**src/rtl/paddle_controller.sv**
```systemverilog
// Pong paddle position register driven by encoder detents, with detent-rate
// acceleration, playfield clamping and a debounced one-cycle serve pulse.
module paddle_controller #(
    parameter int Y_W          = 10,
    parameter int Y_MIN        = 0,
    parameter int Y_MAX        = 420,
    parameter int Y_RESET      = 210,
    parameter int STEP         = 4,
    parameter int WIN_W        = 22,
    parameter int ACCEL_WINDOW = 2500000,
    parameter int DEB_W        = 20,
    parameter int DEBOUNCE     = 500000
) (
    input  logic           clk,
    input  logic           rst_n,
    input  logic           up,
    input  logic           down,
    input  logic           button,
    input  logic           center,
    output logic [Y_W-1:0] paddle_y,
    output logic           moved,
    output logic           serve
);
    typedef enum logic [1:0] {SLOW = 2'd0, MED = 2'd1, FAST = 2'd2} speed_t;

    localparam int YX = Y_W + 1;
    localparam logic [WIN_W-1:0] WIN_SAT  = WIN_W'(ACCEL_WINDOW);
    localparam logic [DEB_W-1:0] DEB_LAST = DEB_W'(DEBOUNCE - 1);
    localparam logic [Y_W-1:0]   Y_RST_V  = Y_W'(Y_RESET);
    localparam logic [Y_W-1:0]   Y_MIN_V  = Y_W'(Y_MIN);
    localparam logic [Y_W-1:0]   Y_MAX_V  = Y_W'(Y_MAX);
    localparam logic [Y_W:0]     Y_MIN_X  = YX'(Y_MIN);
    localparam logic [Y_W:0]     Y_MAX_X  = YX'(Y_MAX);
    localparam logic [Y_W:0]     STEP_X   = YX'(STEP);

    speed_t           speed, speed_next;
    logic [WIN_W-1:0] win_cnt, win_next;
    logic             last_dn, last_dn_next;
    logic [Y_W-1:0]   y_next;
    logic             up_q, up_q2, down_q, down_q2;
    logic             rise_up, rise_dn, detent;
    logic [Y_W:0]     y_ext, delta, y_wide;

    logic             btn_m, btn_s, btn_db;
    logic [DEB_W-1:0] deb_cnt;

    assign rise_up = up_q & ~up_q2;
    assign rise_dn = down_q & ~down_q2;
    // Opposing detents in the same cycle cancel out entirely.
    assign detent  = rise_up ^ rise_dn;
    assign y_ext   = {1'b0, paddle_y};

    always_comb begin
        speed_next   = speed;
        win_next     = win_cnt;
        last_dn_next = last_dn;
        y_next       = paddle_y;
        delta        = STEP_X;
        y_wide       = y_ext;
        if (center) begin
            speed_next = SLOW;
            win_next   = WIN_SAT;
            y_next     = Y_RST_V;
        end else if (detent) begin
            if (rise_dn == last_dn && win_cnt < WIN_SAT) begin
                case (speed)
                    SLOW:    speed_next = MED;
                    default: speed_next = FAST;
                endcase
            end else begin
                speed_next = SLOW;
            end
            win_next     = '0;
            last_dn_next = rise_dn;
            // The promoted (or demoted) speed already applies to this detent.
            case (speed_next)
                SLOW:    delta = STEP_X;
                MED:     delta = STEP_X << 1;
                default: delta = STEP_X << 2;
            endcase
            if (rise_dn) begin
                y_wide = y_ext + delta;
                y_next = (y_wide > Y_MAX_X) ? Y_MAX_V : y_wide[Y_W-1:0];
            end else begin
                y_wide = y_ext - delta;
                y_next = (y_ext < Y_MIN_X + delta) ? Y_MIN_V : y_wide[Y_W-1:0];
            end
        end else begin
            if (win_cnt != WIN_SAT) win_next = win_cnt + WIN_W'(1);
            if (win_next == WIN_SAT) speed_next = SLOW;
        end
    end

    always_ff @(posedge clk or negedge rst_n) begin
        if (!rst_n) begin
            up_q     <= 1'b0;
            up_q2    <= 1'b0;
            down_q   <= 1'b0;
            down_q2  <= 1'b0;
            speed    <= SLOW;
            win_cnt  <= WIN_SAT;
            last_dn  <= 1'b0;
            paddle_y <= Y_RST_V;
            moved    <= 1'b0;
        end else begin
            up_q     <= up;
            up_q2    <= up_q;
            down_q   <= down;
            down_q2  <= down_q;
            speed    <= speed_next;
            win_cnt  <= win_next;
            last_dn  <= last_dn_next;
            paddle_y <= y_next;
            moved    <= (y_next != paddle_y);
        end
    end

    // A level is accepted only after DEBOUNCE consecutive disagreeing samples.
    always_ff @(posedge clk or negedge rst_n) begin
        if (!rst_n) begin
            btn_m   <= 1'b0;
            btn_s   <= 1'b0;
            btn_db  <= 1'b0;
            deb_cnt <= '0;
            serve   <= 1'b0;
        end else begin
            btn_m <= button;
            btn_s <= btn_m;
            serve <= 1'b0;
            if (btn_s == btn_db) begin
                deb_cnt <= '0;
            end else if (deb_cnt == DEB_LAST) begin
                btn_db  <= btn_s;
                deb_cnt <= '0;
                serve   <= btn_s;
            end else begin
                deb_cnt <= deb_cnt + DEB_W'(1);
            end
        end
    end
endmodule

```
**config.mk**
```make
export PLATFORM = ihp-sg13g2
export DESIGN_NAME = paddle_controller
export DESIGN_NICKNAME = d
export VERILOG_FILES = /design/src/rtl/paddle_controller.sv
export SDC_FILE = /design/constraint.sdc
export NUM_CORES = 1
export LEC_CHECK = 0
export BUFFER_PORTS_ARGS = -buffer_cell sg13g2_buf_2
export CORE_MARGIN = 20
export CORE_UTILIZATION = 45
export CTS_BUF_LIST = sg13g2_buf_2
export CTS_CLUSTER_DIAMETER = 120
export CTS_CLUSTER_SIZE = 5
export DETAILED_ROUTE_END_ITERATION = 16
export HOLD_SLACK_MARGIN = 0.05
export SLEW_MARGIN = 20
export SYNTH_ARGS = -nofsm -noshare
export SYNTH_HDL_FRONTEND = slang
export SYNTH_SLANG_ARGS = --single-unit
```
**constraint.sdc**
```tcl
create_clock -name clk -period 3.6 [get_ports clk]
set_input_delay 0.36 -clock clk [delete_from_list [all_inputs] [get_ports clk]]
set_output_delay 0.36 -clock clk [all_outputs]
set_load 0.1 [all_outputs]
```
**ihp-sg13g2_excerpts/config.mk**
```make
# Excerpt of ihp-sg13g2/config.mk
# A value set with ?= is a default, which the design's own settings replace.
export DONT_USE_CELLS += \
sg13g2_lgcp_1 \
sg13g2_sighold \
sg13g2_slgcp_1 \
sg13g2_dfrbp_2
export IO_PLACER_V ?= Metal2
export IO_PLACER_H ?= Metal3
export MIN_ROUTING_LAYER    ?= Metal2
export MAX_ROUTING_LAYER    ?= Metal5
```
**ihp-sg13g2_excerpts/tech.lef**
```lef
# Excerpt of ihp-sg13g2/lef/sg13g2_tech.lef
LAYER Metal1
  TYPE ROUTING ;
  DIRECTION HORIZONTAL ;
  PITCH 0.42 ;
  WIDTH 0.16 ;
END Metal1
LAYER Metal2
  TYPE ROUTING ;
  DIRECTION VERTICAL ;
  PITCH 0.48 ;
  WIDTH 0.20 ;
END Metal2
LAYER Metal3
  TYPE ROUTING ;
  DIRECTION HORIZONTAL ;
  PITCH 0.42 ;
  WIDTH 0.20 ;
END Metal3
LAYER Metal4
  TYPE ROUTING ;
  DIRECTION VERTICAL ;
  PITCH 0.48 ;
  WIDTH 0.20 ;
END Metal4
LAYER Metal5
  TYPE ROUTING ;
  DIRECTION HORIZONTAL ;
  PITCH 0.42 ;
  WIDTH 0.20 ;
END Metal5
# Excerpt of ihp-sg13g2/lef/sg13g2_stdcell.lef
SITE CoreSite
  CLASS CORE ;
  SIZE 0.48 BY 3.78 ;
END CoreSite
```
**ihp-sg13g2_excerpts/setRC.tcl**
```tcl
# Excerpt of ihp-sg13g2/setRC.tcl
# Resistance in kohm and capacitance in pF, per um of wire. Final timing uses extracted values instead.
set_layer_rc -layer Metal2 -resistance 2.53519E-03 -capacitance 1.69121E-04
set_layer_rc -layer Metal3 -resistance 1.54329E-03 -capacitance 1.82832E-04
set_layer_rc -layer Metal4 -resistance 6.31424E-04 -capacitance 1.66454E-04
set_layer_rc -layer Metal5 -resistance 6.84051E-04 -capacitance 8.57431E-05
set_wire_rc -signal -resistance 2.07259E-03 -capacitance 1.73072E-04
set_wire_rc -clock -resistance 2.48603E-03 -capacitance 1.44812E-04
```
**ihp-sg13g2_excerpts/cells.lib**
```liberty
/* An excerpt, not the whole library; the values are those that the flow read. Cells: for some kinds
   of gate, the type with the most total area after synthesis of the first run. It also covers part
   of the worst setup path after layout of the first run. Delay tables are given for some arcs of
   that path, cut to the rows and columns near its slews and loads. Of an arc's conditions, only
   those that set its delay on the path are kept. The other tables are samples, cut to their first
   index points. Everything else is left out. */
/* ihp-sg13g2/lib/sg13g2_stdcell_typ_1p20V_25C.lib */
library (sg13g2_stdcell_typ_1p20V_25C) {
  delay_model : table_lookup;
  capacitive_load_unit (1,pf);
  leakage_power_unit : "1pW";
  time_unit : "1ns";
  voltage_unit : "1V";
  input_threshold_pct_fall : 50;
  input_threshold_pct_rise : 50;
  nom_temperature : 25;
  nom_voltage : 1.2;
  output_threshold_pct_fall : 50;
  output_threshold_pct_rise : 50;
  slew_lower_threshold_pct_fall : 20;
  slew_lower_threshold_pct_rise : 20;
  slew_upper_threshold_pct_fall : 80;
  slew_upper_threshold_pct_rise : 80;
  operating_conditions (sg13g2_stdcell_typ_1p20V_25C) {
    process : 1;
    temperature : 25;
    voltage : 1.2;
  }
  lu_table_template (TIMING_DELAY_7x7ds1) {
    variable_1 : input_net_transition;
    variable_2 : total_output_net_capacitance;
  }
  power_lut_template (passive_POWER_7x1ds1) {
    variable_1 : input_transition_time;
  }
  cell (sg13g2_a21oi_1) {
    area : 9.072;
    cell_leakage_power : 114.477;
    pin (Y) {
      direction : "output";
      function : "!((A1*A2)+B1)";
    }
    pin (A1) {
      direction : "input";
      capacitance : 0.00301392;
    }
    pin (A2) {
      direction : "input";
      capacitance : 0.00304949;
    }
    pin (B1) {
      direction : "input";
      capacitance : 0.00287829;
    }
  }
  cell (sg13g2_a221oi_1) {
    area : 14.5152;
    pin (Y) {
      direction : "output";
      function : "!((A1*A2)+(B1*B2)+C1)";
      timing () {
        related_pin : "A2";
        timing_sense : negative_unate;
        timing_type : combinational;
        when : "(A1 * !B1 * !B2 * !C1)";
        cell_fall (TIMING_DELAY_7x7ds1) {
          index_1 ("0.0186, 0.0966");
          index_2 ("0.0234, 0.039");
          values ( \
            "0.155315, 0.220844", \
            "0.192661, 0.25844" \
          );
        }
      }
    }
    pin (A1) {
      direction : "input";
      capacitance : 0.00296655;
    }
    pin (A2) {
      direction : "input";
      capacitance : 0.00300247;
    }
    pin (B1) {
      direction : "input";
      capacitance : 0.00292453;
    }
    pin (B2) {
      direction : "input";
      capacitance : 0.00302059;
    }
    pin (C1) {
      direction : "input";
      capacitance : 0.0028559;
    }
  }
  cell (sg13g2_buf_1) {
    area : 7.2576;
    pin (X) {
      direction : "output";
      function : "A";
      timing () {
        related_pin : "A";
        timing_sense : positive_unate;
        timing_type : combinational;
        cell_rise (TIMING_DELAY_7x7ds1) {
          index_1 ("0.0966, 0.174, 0.3294");
          index_2 ("0.001, 0.0234, 0.039");
          values ( \
            "0.0829743, 0.149228, 0.192875", \
            "0.103788, 0.170779, 0.214343", \
            "0.132908, 0.202704, 0.246186" \
          );
        }
      }
    }
    pin (A) {
      direction : "input";
      capacitance : 0.00226339;
    }
  }
  cell (sg13g2_dfrbpq_1) {
    area : 48.9888;
    cell_leakage_power : 510.516;
    pin (Q) {
      direction : "output";
      function : "IQ";
      timing () {
        related_pin : "CLK";
        timing_sense : non_unate;
        timing_type : rising_edge;
        cell_fall (TIMING_DELAY_7x7ds1) {
          index_1 ("0.0186, 0.0966");
          index_2 ("0.001, 0.0234, 0.039, 0.0648");
          values ( \
            "0.154285, 0.209118, 0.243731, 0.300859", \
            "0.191894, 0.246853, 0.281603, 0.338701" \
          );
        }
      }
    }
    pin (CLK) {
      direction : "input";
      capacitance : 0.00276968;
      internal_power () {
        rise_power (passive_POWER_7x1ds1) {
          index_1 ("0.0186, 0.0966, 0.174");
          values ( \
            "0.0110468, 0.0106605, 0.0106869" \
          );
        }
      }
    }
    pin (D) {
      direction : "input";
      capacitance : 0.00141962;
    }
    pin (RESET_B) {
      direction : "input";
      capacitance : 0.00508666;
    }
    ff (IQ,IQN) {
      clear : "RESET_B'";
      clocked_on : "CLK";
      next_state : "D";
    }
  }
  cell (sg13g2_nand4_1) {
    area : 10.8864;
    pin (Y) {
      direction : "output";
      function : "!(A*B*C*D)";
      timing () {
        related_pin : "A";
        timing_sense : negative_unate;
        timing_type : combinational;
        cell_fall (TIMING_DELAY_7x7ds1) {
          index_1 ("0.0966, 0.174, 0.3294");
          index_2 ("0.001, 0.0234, 0.039");
          values ( \
            "0.0832838, 0.269501, 0.392465", \
            "0.101703, 0.302745, 0.426483", \
            "0.128065, 0.362824, 0.492718" \
          );
        }
      }
    }
    pin (A) {
      direction : "input";
      capacitance : 0.00287103;
    }
    pin (B) {
      direction : "input";
      capacitance : 0.00301034;
    }
    pin (C) {
      direction : "input";
      capacitance : 0.00302907;
    }
    pin (D) {
      direction : "input";
      capacitance : 0.00299934;
    }
  }
  cell (sg13g2_nor2_1) {
    area : 7.2576;
    cell_leakage_power : 82.9235;
    pin (Y) {
      direction : "output";
      function : "!(A+B)";
    }
    pin (A) {
      direction : "input";
      capacitance : 0.00304068;
    }
    pin (B) {
      direction : "input";
      capacitance : 0.00291906;
    }
  }
  cell (sg13g2_o21ai_1) {
    area : 9.072;
    cell_leakage_power : 126.64;
    pin (Y) {
      direction : "output";
      function : "!((A1+A2)*B1)";
      timing () {
        related_pin : "A1";
        timing_sense : negative_unate;
        timing_type : combinational;
        cell_rise (TIMING_DELAY_7x7ds1) {
          index_1 ("0.0966, 0.174");
          index_2 ("0.001, 0.0234, 0.039");
          values ( \
            "0.0953483, 0.256032, 0.363672", \
            "0.113884, 0.283765, 0.391799" \
          );
        }
      }
    }
    pin (A1) {
      direction : "input";
      capacitance : 0.00337155;
    }
    pin (A2) {
      direction : "input";
      capacitance : 0.0033406;
    }
    pin (B1) {
      direction : "input";
      capacitance : 0.00320963;
    }
  }
  cell (sg13g2_or2_2) {
    area : 10.8864;
    pin (X) {
      direction : "output";
      function : "(A+B)";
      timing () {
        related_pin : "A";
        timing_sense : positive_unate;
        timing_type : combinational;
        cell_rise (TIMING_DELAY_7x7ds1) {
          index_1 ("0.0966, 0.174");
          index_2 ("0.001, 0.0468, 0.078");
          values ( \
            "0.108122, 0.1805, 0.224137", \
            "0.136502, 0.211023, 0.254588" \
          );
        }
      }
    }
    pin (A) {
      direction : "input";
      capacitance : 0.00245609;
    }
    pin (B) {
      direction : "input";
      capacitance : 0.00228363;
    }
  }
  cell (sg13g2_xnor2_1) {
    area : 14.5152;
    cell_leakage_power : 194.767;
    pin (Y) {
      direction : "output";
      function : "!(A^B)";
    }
    pin (A) {
      direction : "input";
      capacitance : 0.00562179;
    }
    pin (B) {
      direction : "input";
      capacitance : 0.00508831;
    }
  }
}
```
# Word level (Yosys, flattened, before mapping)
# Index checks and enable logic that the tools add are counted.
word_totals:
  inputBits: 6
  word_cells: 65
  reg_bits: 64
  output_inout_bits: 12
classes:
  n_lt_le_gt_ge: 3
  eq_ne: 7
  bitwise: 7
  mux: 24
  addsub: 4
  reduce_logical: 6
op_table:
  columns: ["op", "count"]
  rows:
  - ["two-way mux 22 bit", 5]
  - ["two-way mux 10 bit", 5]
  - ["two-way mux 20 bit", 2]
  - ["adder 22 x 1 -> 22 bit (second input constant)", 1]
  - ["equality test 22 bit (second input constant)", 1]
  - ["< comparator 22 bit (second input constant)", 1]
  - ["two-way mux 11 bit", 2]
  - ["!= test 22 bit (second input constant)", 1]
  - ["adder 20 x 1 -> 20 bit (second input constant)", 1]
  - ["equality test 20 x 19 -> 1 bit (second input constant)", 1]
  - ["two-way mux 2 bit", 7]
  - ["adder 10 x 11 -> 11 bit", 1]
  - ["> comparator 11 x 9 -> 1 bit (second input constant)", 1]
  - ["< comparator 10 x 11 -> 1 bit", 1]
  - ["!= test 10 bit", 1]
  - ["one-hot mux 5 bit (2 select lines)", 1]
  - ["subtractor 10 bit", 1]
  - ["logical NOT 2 bit", 2]
  - ["NOT 1 bit", 4]
  - ["AND reduction 2 bit", 2]
  - ["nonzero test 3 bit", 1]
  - ["bitwise AND 1 bit", 2]
  - ["equality test 1 bit", 2]
  - ["equality test 2 x 1 -> 1 bit (second input constant)", 1]
  - ["3 further kinds", 4]

# Longest topological paths before layout
# Gate-level depths: netlist of the first run.
depth:
  depth_word: 18
  mapped_depth: 12

# Least setup slack after synthesis of the first run
# OpenSTA, ideal clock, no wires.
synth_timing:
  path_type: "flip-flop to flip-flop"
  startpoint: "reg paddle_y[3]"
  endpoint: "reg moved"
  synth_period_minus_slack_ns: 1.918
  path_stages_with_launch: 11
  slack_ns: 1.682
  arrival_time_ns: 1.783
  n_path_buf: 1
  setup_time_ns: 0.135
  cell_sequence: "dfrbpq_1 buf_1 nand2_1 o21ai_1 a221oi_1 nor2_1 a21oi_2 and2_1 nor4_1 and4_1 nand4_1"
synth_via:
  elab_chain_len: 7
  word_cells_on_any_way: 10
  classes_between: "2 x add/sub; 2 x order compare; 1 x eq/ne; 5 x mux"
synth_lines:
  columns: ["item", "line_no", "text"]
  rows:
  - ["start: declaration", "20", "output logic [Y_W-1:0] paddle_y,"]
  - ["start signal: assignment", "113", "paddle_y <= y_next;"]
  - ["adder 10 x 11 -> 11 bit", "82", "y_wide = y_ext + delta;"]
  - ["> comparator 11 x 9 -> 1 bit", "83", "y_next = (y_wide > Y_MAX_X) ? Y_MAX_V : y_wide[Y_W-1:0];"]
  - ["two-way mux 10 bit", "83", null]
  - ["two-way mux 10 bit", "81", "if (rise_dn) begin"]
  - ["two-way mux 10 bit", "64", "end else if (detent) begin"]
  - ["two-way mux 10 bit", "60", "if (center) begin"]
  - ["!= test 10 bit (*)", "114", "moved <= (y_next != paddle_y);"]
  - ["end signal: assignment", "114", null]
  - ["end: declaration", "21", "output logic moved,"]
# Every way passes the cells marked *; elsewhere a longest branch is shown, timed or not.
# A chain may end at the register's enable or synchronous reset.

# Final worst setup path of the first run
layout_timing:
  startpoint: "reg win_cnt[14]"
  endpoint: "reg moved"
layout_via:
  elab_chain_len: 16
  word_cells_on_any_way: 20
  classes_between: "2 x add/sub; 3 x order compare; 2 x eq/ne; 11 x mux; 2 x reduce/logical"
layout_lines:
  columns: ["item", "line_no", "text"]
  rows:
  - ["start: declaration", "37", "logic [WIN_W-1:0] win_cnt, win_next;"]
  - ["start signal: assignment", "111", "win_cnt <= win_next;"]
  - ["< comparator 22 bit (*)", "65", "if (rise_dn == last_dn && win_cnt < WIN_SAT) begin"]
  - ["logical AND 1 bit (*)", "65", null]
  - ["two-way mux 2 bit (*)", "65", null]
  - ["two-way mux 2 bit (*)", "64", null]
  - ["two-way mux 2 bit (*)", "60", null]
  - ["equality test 2 x 1 -> 1 bit / logical NOT 2 bit (equally long branches)", "76", "case (speed_next)"]
  - ["one-hot mux 5 bit (2 select lines) (*)", "76", null]
  - ["two-way mux 11 bit (*)", "64", null]
  - ["two-way mux 11 bit (*)", "60", null]
  - ["adder 10 x 11 -> 11 bit", "82", null]
  - ["> comparator 11 x 9 -> 1 bit", "83", null]
  - ["two-way mux 10 bit", "83", null]
  - ["two-way mux 10 bit (*)", "81", null]
  - ["two-way mux 10 bit (*)", "64", null]
  - ["two-way mux 10 bit (*)", "60", null]
  - ["!= test 10 bit (*)", "114", null]
# Every way passes the cells marked *; elsewhere a longest branch is shown, timed or not. The select of a mux whose other input is x is not followed.

# The excerpt's cells in the synthesized netlist of the first run
synth_cells_by_type:
  columns: ["cell", "count", "total_area_um2"]
  rows:
  - ["dfrbpq_1", 64, 3135.3]
  - ["nor2_1", 68, 493.5]
  - ["xnor2_1", 28, 406.4]
  - ["o21ai_1", 39, 353.8]
  - ["a21oi_1", 32, 290.3]
  - ["nand4_1", 13, 141.5]
  - ["buf_1", 19, 137.9]
  - ["a221oi_1", 9, 130.6]
  - ["or2_2", 1, 10.9]
  - ["types not in the excerpt (26)", 211, 2068.2]
  - ["total", 484, 7168.5]

# Worst setup path after layout of the first run, arc by arc
# Extracted parasitics: loads include the wires, and delays are computed at the effective capacitance, not at the whole load.
layout_launch:
  path_type: "flip-flop to flip-flop"
  launch_clk_at_ns: 0.3051
layout_arcs:
  columns: ["cell", "arc", "edge_in_out", "wire_delay_in_ns", "input_transition_ns", "fanout", "load_pF", "arc_delay_ns"]
  rows:
  - ["dfrbpq_1", "CLK -> Q", "rise -> fall", 0.0000, 0.0565, 6, 0.0239, 0.2284]
  - ["or3_1", "B -> X", "fall -> fall", 0.0003, 0.0792, 2, 0.0089, 0.1764]
  - ["or4_1", "B -> X", "fall -> fall", 0.0001, 0.0505, 3, 0.0193, 0.2628]
  - ["o21ai_1", "A1 -> Y", "fall -> rise", 0.0003, 0.0972, 3, 0.0123, 0.1763]
  - ["buf_1", "A -> X", "rise -> rise", 0.0001, 0.1536, 8, 0.0352, 0.1976]
  - ["or2_2", "A -> X", "rise -> rise", 0.0006, 0.1492, 7, 0.0313, 0.1761]
  - ["a221oi_1", "A2 -> Y", "rise -> fall", 0.0002, 0.0767, 5, 0.0243, 0.1866]
  - ["a221oi_1", "A2 -> Y", "fall -> rise", 0.0004, 0.1889, 1, 0.0039, 0.1986]
  - ["o21ai_1", "B1 -> Y", "rise -> fall", 0.0000, 0.1250, 1, 0.0044, 0.0740]
  - ["a221oi_1", "A2 -> Y", "fall -> rise", 0.0000, 0.0560, 1, 0.0097, 0.2106]
  - ["nand4_1", "A -> Y", "rise -> fall", 0.0001, 0.1836, 1, 0.0028, 0.1192]
layout_path_end:
  arrival_time_ns: 2.3141
  required_ns: 3.7697
  slack_ns: 1.4557

==> results.py, run 1 <==
metrics = {
    "clock_network": {
        "cts_max_level": 4,
        "holdBufCountCts": 0,
        "root_buffer": "buf_2",
        "postCtsSetupBuffers": 0,
        "numCtsBuffers": 17,
        "post_cts_resized": 0,
        "clock_latency_ns": 0.31,
        "cts.sinks": 64,
        "clk_pin_slew_worst_paths_ns": 0.06,
        "cts_tree": "done",
        "clock_path_buffers": 2,
    },
    "timing": {
        "layout_setup_ws_ns": 1.46,
        "max_slew.worst_pin.slew_ns": 0.372,
        "finClkSkew_ns": 0.0125,
        "setup_viol": 0,
        "drv_fanout": 1,
        "tns_ns": 0,
        "finalHoldViolations": 0,
        "slew_headroom_pct": 85.2,
        "post-route-period-util_pct": 59.6,
        "rsz0062_at_grt": "false",
        "post-route-min-period_ns": 2.14,
        "finalMaxSlewViolations": 0,
        "clock.fmax_ghz": 0.466,
    },
    "power": {
        "power.leakage_uw": 0.508,
        "p_seq_share_pct": 68.4,
        "p_comb_share_pct": 14.8,
        "clockPowerShare_pct": 16.8,
        "switchingPower_uw": 328,
        "finalPower_uw": 1470,
        "peakVddDrop_v": 0.00243,
        "switching_share_pct": 22.2,
        "power_density_nw_per_um2": 199,
        "intPower_uw": 1140,
    },
    "global_routing": {
        "antenna_found_initial": 0,
        "grtUsageTotal_pct": 6.56,
        "grt_pass1_wl_um": 21500,
        "grt-ovfl-total": 0,
        "grt_pass1_vias": 3515,
        "grt_max_degree": 17,
    },
    "detailed_routing": {
        "drc": 0,
        "antenna_left": 0,
        "wl_um": 13200,
        "firstDrtPassIters": 4,
        "avgViaCountPerCell": 6.77,
        "wl_metal3_um": 5770,
        "vias": 3521,
        "wl_metal4_um": 768,
        "wl_per_cell_um": 25.3,
        "drt_iter0_drc": 234,
        "drt-metal2-wl_um": 6630,
    },
    "die": {
        "initial_core_util_pct": 47.1,
        "taps": 0,
        "io_pins": 18,
        "core-area_um2": 15200,
        "rows": 32,
        "dieArea_um2": 27600,
        "dieHeight_um": 166,
        "die_w_um": 166,
    },
    "cells_and_area": {
        "final_nets": 528,
        "stdcell_count": 520,
        "regArea_um2": 3140,
        "antenna_cells": 0,
        "area_growth_pct": 3.47,
        "drive_gt1_share_pct": 8.08,
        "multi_input_area_um2": 3610,
        "fin_area_um2": 7420,
        "num-fill-cells": 926,
    },
    "worst_setup_path": {
        "endpoint_kind": "register",
        "path_common_cell": "a221oi_1",
        "crit_arrival_ns": 2.31,
        "startpoint_type": "register",
        "path_cells": "or3_1 -> or4_1 -> o21ai_1 -> buf_1 -> or2_2 -> a221oi_1 -> a221oi_1 -> o21ai_1 -> a221oi_1 -> nand4_1",
        "worstSetupPathType": "register to register",
        "path_max_fanout": 8,
        "crit_required_ns": 3.77,
        "crit_slowest_cell": "or4_1",
        "critPathMaxStageDelay_ns": 0.26,
    },
    "yosys": {
        "ys_warn_count": 1,
        "synth_ff_type": "dfrbpq_1",
        "ys_top_cells_by_count": "nor2_1, dfrbpq_1, nand2_1, o21ai_1, a21oi_1",
        "avgSynthCellArea_um2": 14.8,
        "synth_cell_types": 35,
        "yosysMostFrequentCell": "nor2_1",
        "netlist_instances": 484,
        "synth_area_leaders": "dfrbpq_1, nor2_1, xnor2_1",
        "synth_fp_nets": 490,
        "yosysTopAreaCellShare_pct": 43.7,
        "syn-cell-area_um2": 7170,
        "synth_seq_area_share_pct": 43.7,
        "yosysTopAreaCell": "dfrbpq_1",
        "synth-seq-cells": 64,
    },
    "placed_design": {
        "dp.cells": 503,
        "gp_congestion": 0.487,
        "port_buffers": 17,
        "place_area_um2": 7260,
        "dp_hpwl_um": 10200,
        "dp_slack_ns": 1.50,
    },
    "run_status": {
        "status": "finished, violations left",
        "failed_checks": "max-fanout violations",
    },
    "hold_path": {
        "min_path_type": "input pin to register",
    },
    "run": {
        "max-cap-violations": 0,
    },
}
## area by class of cell
type / instances / area share (%)
Inverter: 28 / 2.08
Multi-Input combinational cell: 365 / 48.7
Timing Repair Buffer: 46 / 4.92
Clock buffer: 17 / 2.08
Sequential cell: 64 / 42.3
## metal layers
layer | GRT usage [%] | part of all wire (%) | vias to the layer above
Metal1 | - | - | 1776
Metal5 | 0 | 0.091 | -
Metal2 | 16.7 | 50 | 1606
Metal4 | 0.0971 | 5.8 | 2
Metal3 | 10.2 | 44 | 137
## power by group through the flow
stage | Sequential [uW] | Combinational [uW] | Clock, uW
6_report | 1010 | 217 | 247
5_1_grt | 1010 | 235 | 279
3_5_place_dp | 1020 | 215 | 0
2_1_floorplan | 1040 | 147 | 0
4_1_cts | 1010 | 216 | 254
3_3_place_gp | 1020 | 215 | 0
## cells by family (layout without fill, tap and decap cells)
group | Yosys count | in the layout | synth area share [%]
and+or+nand+nor | 228 | 228 | 28.2
xor gates and xnor gates | 43 | 43 | 8.71
AOI/OAI and AO/OA | 91 | 91 | 12.7
buffers and inverters | 55 | 91 | 5.92
DFF | 64 | 64 | 43.7
muxes | 3 | 3 | 0.759
## stage by stage
step,utilization (%),hold slack (ns)
3_5_place_dp,47.7,0.184
4_1_cts,48.8,0.112
2_1_floorplan,-,0.184
6_report,48.8,0.137
5_1_grt,48.8,0.0739
3_3_place_gp,47.7,0.184
## worst max-delay path, delay by kind of cell (launching register included)
kind                   cells  cell delay, ns
buffers and inverters      1            0.20
DFF                        1            0.23
AOI/OAI and AO/OA          5            0.85
and+or+nand+nor            4            0.74
## worst paths after layout
check / slack [ns] / endpoint / from / depth (start not counted)
max: 1.46 / moved / win_cnt[14] / 10
min: 0.14 / up_q / up / 1
max reg2reg: 1.46 / moved / win_cnt[14] / 10
min reg2reg: 0.21 / btn_s / btn_m / 0
max in group asynchronous: 2.47 / win_cnt[16] / rst_n / 5
min in group asynchronous: 0.40 / deb_cnt[6] / rst_n / 2
## sequential cells by signal, summed over array words and instances (netlist names)
name / count
paddle_y: 10
down_q: 1
moved: 1
serve: 1
up_q: 1
win_cnt: 22
deb_cnt: 20
down_q2: 1
last_dn: 1
btn_s: 1
btn_db: 1
up_q2: 1
speed: 2
btn_m: 1
## cell usage in the layout (no fill, tap or decap)
| cell | n |
|---|---|
| nor4_1 | 8 |
| nor2b_2 | 1 |
| inv_2 | 1 |
| a21oi_1 | 32 |
| dfrbpq_1 | 64 |
| a22oi_1 | 5 |
| or3_1 | 4 |
| nor3_2 | 1 |
| nand3_1 | 22 |
| nand2b_1 | 7 |
| nor3_1 | 19 |
| buf_1 | 29 |
| or2_1 | 7 |
| and4_1 | 4 |
| or2_2 | 1 |
| a21o_1 | 4 |
| nor4_2 | 1 |
| xnor2_1 | 28 |
| xor2_1 | 15 |
| nand2_1 | 39 |
| buf_2 | 34 |
| and3_1 | 2 |
| a221oi_1 | 9 |
| a21oi_2 | 2 |
| o21ai_1 | 39 |
| or4_1 | 7 |
| mux2_1 | 3 |
| and2_1 | 13 |
| nor2b_1 | 10 |
| nor2_1 | 68 |
| nand4_1 | 13 |
| nor2_2 | 1 |
| inv_1 | 27 |
Note: power is estimated with default switching activity, not from simulation.
==> inputs of run 2 (changes only) <==
- clock period: 3.6 -> 2.2 ns (I/O delays scaled with it)
==> results.py, run 2 (synthesized netlist as in run 1, its figures left out) <==
metrics = {
    "clock_network": {
        "clk_pin_slew_worst_paths_ns": 0.06,
        "root_buffer": "buf_2",
        "cts.sinks": 64,
        "clock_path_buffers": 2,
        "post_cts_resized": 0,
        "cts_max_level": 4,
        "clock_latency_ns": 0.32,
        "numCtsBuffers": 17,
        "cts_tree": "done",
    },
    "timing": {
        "max_slew.worst_pin.slew_ns": 0.340,
        "post-route-min-period_ns": 2.00,
        "whs_ns": 0.121,
        "layout_setup_ws_ns": 0.201,
        "drv_fanout": 1,
        "finClkSkew_ns": 0.0146,
        "post-route-period-util_pct": 90.9,
        "finalMaxSlewViolations": 0,
        "tns_ns": 0,
        "slew_headroom_pct": 86.5,
        "setup_viol": 0,
        "clock.fmax_ghz": 0.500,
        "rsz0062_at_grt": "false",
        "finalHoldViolations": 0,
    },
    "placed_design": {
        "dp_slack_ns": 0.158,
        "dp_hpwl_um": 9990,
        "port_buffers": 17,
        "gp_congestion": 0.491,
    },
    "run_status": {
        "failed_checks": "max-fanout violations",
        "status": "finished, violations left",
    },
    "global_routing": {
        "grtUsageTotal_pct": 6.48,
        "grt_pass1_wl_um": 21200,
        "busiest_layer": "Metal2",
        "metal3_usage_pct": 10.5,
        "metal2_usage_pct": 16.0,
        "metal4_usage_pct": 0.0647,
        "grt_max_degree": 17,
        "antenna_found_initial": 0,
        "grt_pass1_vias": 3487,
        "grt-ovfl-total": 0,
    },
    "worst_setup_path": {
        "startpoint_type": "register",
        "critPathMaxStageDelay_ns": 0.28,
        "path_common_cell": "o21ai_1",
        "path_buf_inv": 1,
        "path_cells": "or3_1 -> or4_1 -> o21ai_1 -> buf_1 -> nor3_1 -> o21ai_1 -> a221oi_1 -> o21ai_1 -> and4_1 -> nand4_1",
        "crit_slowest_cell": "o21ai_1",
        "worst-r2r-cell-count": 10,
        "r2r_slack_ns": 0.20,
        "crit_family": "simple AND/OR/NAND/NOR gates",
        "endpoint_kind": "register",
        "crit_arrival_ns": 2.18,
        "r2r_start": "win_cnt[14]",
        "worstSetupPathType": "register to register",
        "crit_required_ns": 2.38,
        "path_max_fanout": 6,
        "worst_r2r_endpoint": "moved",
    },
    "cells_and_area": {
        "drive_gt1_share_pct": 8.66,
        "final_cell_mix": "nor2_1, dfrbpq_1, nand2_1, o21ai_1, buf_2",
        "top_regs": "win_cnt (22), deb_cnt (20), paddle_y (10)",
        "num-fill-cells": 902,
        "layout_commonest_cell": "nor2_1",
        "regMostFlops": "win_cnt",
        "antenna_cells": 0,
        "final_nets": 539,
        "largest_register_ff_count": 22,
        "area_growth_pct": 5.14,
    },
    "die": {
        "die_w_um": 166,
        "core-area_um2": 15200,
        "rows": 32,
        "io_pins": 18,
        "taps": 0,
        "dieArea_um2": 27600,
        "dieHeight_um": 166,
        "initial_core_util_pct": 47.1,
    },
    "detailed_routing": {
        "wl_per_cell_um": 24.6,
        "firstDrtPassIters": 5,
        "drt_iter0_drc": 225,
        "vias": 3520,
        "drc": 0,
        "avgViaCountPerCell": 6.63,
        "wl_um": 13000,
        "antenna_left": 0,
    },
    "power": {
        "power_density_nw_per_um2": 322,
        "peakVddDrop_v": 0.00416,
        "power.leakage_uw": 0.504,
    },
    "hold_path": {
        "min_path_type": "input pin to asynchronous set/reset pin",
    },
    "run": {
        "max-cap-violations": 0,
    },
}
==> run 2: changes by cell type in the layout (fill, tap and decap cells not counted), sizes merged <==
cell | previous run | this run
buf | 63 | 71
dlygate4sd3 | 0 | 3
==> run 2: timing repair <==
item / in CTS / in global routing
setup buffers: 0 / 3
endpoints found under the setup margin: 0 / 1
hold buffers: 3 / 0
hold endpoints to repair: 3 / 0
==> run 2: area by class of cell <==
| type | count | area (um2) | share of cell area [%] |
|---|---|---|---|
| multi-input cells | 365 | 3610 | 47.9 |
| inverters | 28 | 154 | 2.05 |
| flip-flops and latches | 64 | 3140 | 41.6 |
| repair buffers | 57 | 484 | 6.43 |
| clock buffers | 17 | 154 | 2.05 |
==> run 2: where the power goes <==
group          total (uW)  switching, uW  internal (uW)
sequential           1650           31.9           1620
combinational         364            249            115
clock                 412            261            150
total                2420            542           1880
==> run 2: routing by layer <==
layer	wire, um	share of wire, %
Metal5	60	0.46
Metal3	5720	44
Metal4	820	6.3
Metal2	6450	49
==> run 2: worst max path at each step <==
stage | startpoint | to | slack (ns) | cells past startpoint
floorplan | paddle_y[3] | moved | 0.28 | 10
finish | win_cnt[14] | moved | 0.20 | 10
global placement | win_cnt[14] | moved | 0.19 | 10
detailed placement | win_cnt[14] | moved | 0.16 | 10
CTS | win_cnt[14] | moved | 0.13 | 10
global route | win_cnt[14] | moved | 0.02 | 10
==> run 2: metrics by stage <==
stage / total power [uW] / util (%) / area, um2 / instances
floorplan: 1940 / - / 7170 / 484
global placement: 2020 / 48.1 / 7310 / 508
detailed placement: 2030 / 48.1 / 7310 / 508
CTS: 2430 / 49.4 / 7510 / 528
global route: 2510 / 49.5 / 7540 / 531
finish: 2420 / 49.5 / 7540 / 531
==> inputs of run 3 (changes only) <==
- GPL_TIMING_DRIVEN: unset -> 0
==> results.py, run 3 (synthesized netlist as in run 1, its figures left out) <==
metrics = {
    "worst_setup_path": {
        "endpoint_kind": "register",
        "path_cells": "buf_1 -> nor2_1 -> a221oi_1 -> o21ai_1 -> buf_4 -> buf_1 -> o21ai_1 -> a21oi_2 -> and2_1 -> nor4_1 -> and4_1 -> nand4_1",
        "crit_required_ns": 2.36,
        "path_max_fanout": 8,
        "crit_arrival_ns": 2.22,
        "crit_slowest_cell": "o21ai_1",
        "path_buf_inv": 3,
        "critPathMaxStageDelay_ns": 0.22,
        "worstSetupPathType": "register to register",
        "crit_family": "compound AO/OA/AOI/OAI gates",
        "startpoint_type": "register",
    },
    "clock_network": {
        "clock_path_buffers": 2,
        "cts_tree": "done",
        "clk_pin_slew_worst_paths_ns": 0.06,
        "root_buffer": "buf_2",
        "cts.sinks": 64,
        "clock_latency_ns": 0.33,
        "cts_max_level": 4,
        "numCtsBuffers": 17,
    },
    "timing": {
        "slew_headroom_pct": 85.6,
        "finClkSkew_ns": 0.0210,
        "post-route-min-period_ns": 2.06,
        "finalHoldViolations": 0,
        "setup_viol": 0,
        "drv_fanout": 1,
        "layout_setup_ws_ns": 0.143,
        "tns_ns": 0,
        "clock.fmax_ghz": 0.486,
        "post-route-period-util_pct": 93.5,
        "max_slew.worst_pin.slew_ns": 0.361,
        "finalMaxSlewViolations": 0,
    },
    "die": {
        "dieArea_um2": 27600,
        "io_pins": 18,
        "initial_core_util_pct": 47.1,
        "die_w_um": 166,
        "taps": 0,
        "core-area_um2": 15200,
        "rows": 32,
        "dieHeight_um": 166,
    },
    "cells_and_area": {
        "final_nets": 564,
        "stdcell_count": 556,
        "drive_gt1_share_pct": 10.6,
        "final_cell_mix": "nor2_1, dfrbpq_1, buf_1, o21ai_1, nand2_1",
        "largest_register_ff_count": 22,
        "area_growth_pct": 9.14,
        "fin_area_um2": 7820,
        "regMostFlops": "win_cnt",
        "num-fill-cells": 919,
        "antenna_cells": 0,
        "layout_commonest_cell": "nor2_1",
        "top_regs": "win_cnt (22), deb_cnt (20), paddle_y (10)",
    },
    "global_routing": {
        "antenna_found_initial": 0,
        "grt_pass1_vias": 3649,
        "grt-ovfl-total": 0,
        "grt_max_degree": 17,
        "grt_pass1_wl_um": 22800,
        "grtUsageTotal_pct": 7.01,
    },
    "placed_design": {
        "dp_slack_ns": -0.122,
        "gp_congestion": 0.487,
        "dp.cells": 528,
        "port_buffers": 16,
        "place_area_um2": 7520,
        "dp_hpwl_um": 10600,
    },
    "detailed_routing": {
        "vias": 3746,
        "drc": 0,
        "antenna_left": 0,
        "wl_metal3_um": 6200,
        "firstDrtPassIters": 4,
        "drt-metal2-wl_um": 7180,
        "wl_um": 14200,
        "wl_metal4_um": 795,
        "wl_per_cell_um": 25.6,
        "avgViaCountPerCell": 6.74,
        "drt_iter0_drc": 236,
    },
    "power": {
        "power_density_nw_per_um2": 317,
        "power.leakage_uw": 0.486,
        "switchingPower_uw": 568,
        "clockPowerShare_pct": 16.9,
        "peakVddDrop_v": 0.00226,
        "p_seq_share_pct": 66.1,
        "switching_share_pct": 22.9,
        "intPower_uw": 1920,
        "p_comb_share_pct": 16.9,
    },
    "run_status": {
        "status": "finished, violations left",
        "failed_checks": "max-fanout violations",
    },
    "run": {
        "max-cap-violations": 0,
    },
    "hold_path": {
        "min_path_type": "register to register",
    },
}
## run 3: changes by cell type in the layout (fill, tap and decap cells not counted)
cell	previous run	this run
nand2_1	39	37
buf_8	0	4
buf_4	1	4
buf_1	33	53
nand2_2	0	2
a21oi_2	2	3
buf_2	37	35
dfrbpq_1	64	59
dfrbpq_2	0	5
a21oi_1	32	31
## run 3: power groups by stage
stage | Combinational (uW) | Clock [uW] | Sequential, uW
finish | 421 | 421 | 1640
global route | 455 | 482 | 1640
global placement | 375 | 0 | 1670
floorplan | 241 | 0 | 1700
detailed placement | 395 | 0 | 1670
CTS | 403 | 435 | 1640
## run 3: through the flow
stage               hold slack [ns]  power, uW  utilization (%)
detailed placement            0.191       2060             49.4
floorplan                     0.184       1940                -
global route                  0.209       2580             51.4
finish                        0.202       2480             51.4
CTS                           0.204       2480             50.9
global placement              0.184       2040             48.1
## run 3: final timing paths
check	start	endpoint	slack (ns)	depth (start not counted)
max	win_cnt[7]	moved	0.14	12
min	btn_m	btn_s	0.20	0
max reg2reg	win_cnt[7]	moved	0.14	12
min reg2reg	btn_m	btn_s	0.20	0
max in group asynchronous	rst_n	moved	1.19	5
min in group asynchronous	rst_n	serve	0.38	3
## run 3: layer usage
layer   up-vias  track usage, %  part of all wire (%)
Metal1     1854               -                     -
Metal2     1752            17.7                    51
Metal3      138            10.9                    44
Metal4        2           0.307                   5.6
Metal5        -               0                  0.20
## run 3: final cells by class
type | count | area, um2 | area share [%]
buffer | 27 | 270 | 3.46
sequential | 64 | 3140 | 40.2
multi-input combinational | 365 | 3620 | 46.3
inverter | 28 | 154 | 1.97
timing repair buffer | 55 | 479 | 6.12
clock buffer | 17 | 154 | 1.97
## run 3: repair_timing
action	in CTS	in global routing
setup buffers	2	6
hold buffers	3	0
resized for setup	3	10
hold endpoints to repair	3	0
pin swaps	2	10
setup endpoints to repair	1	1
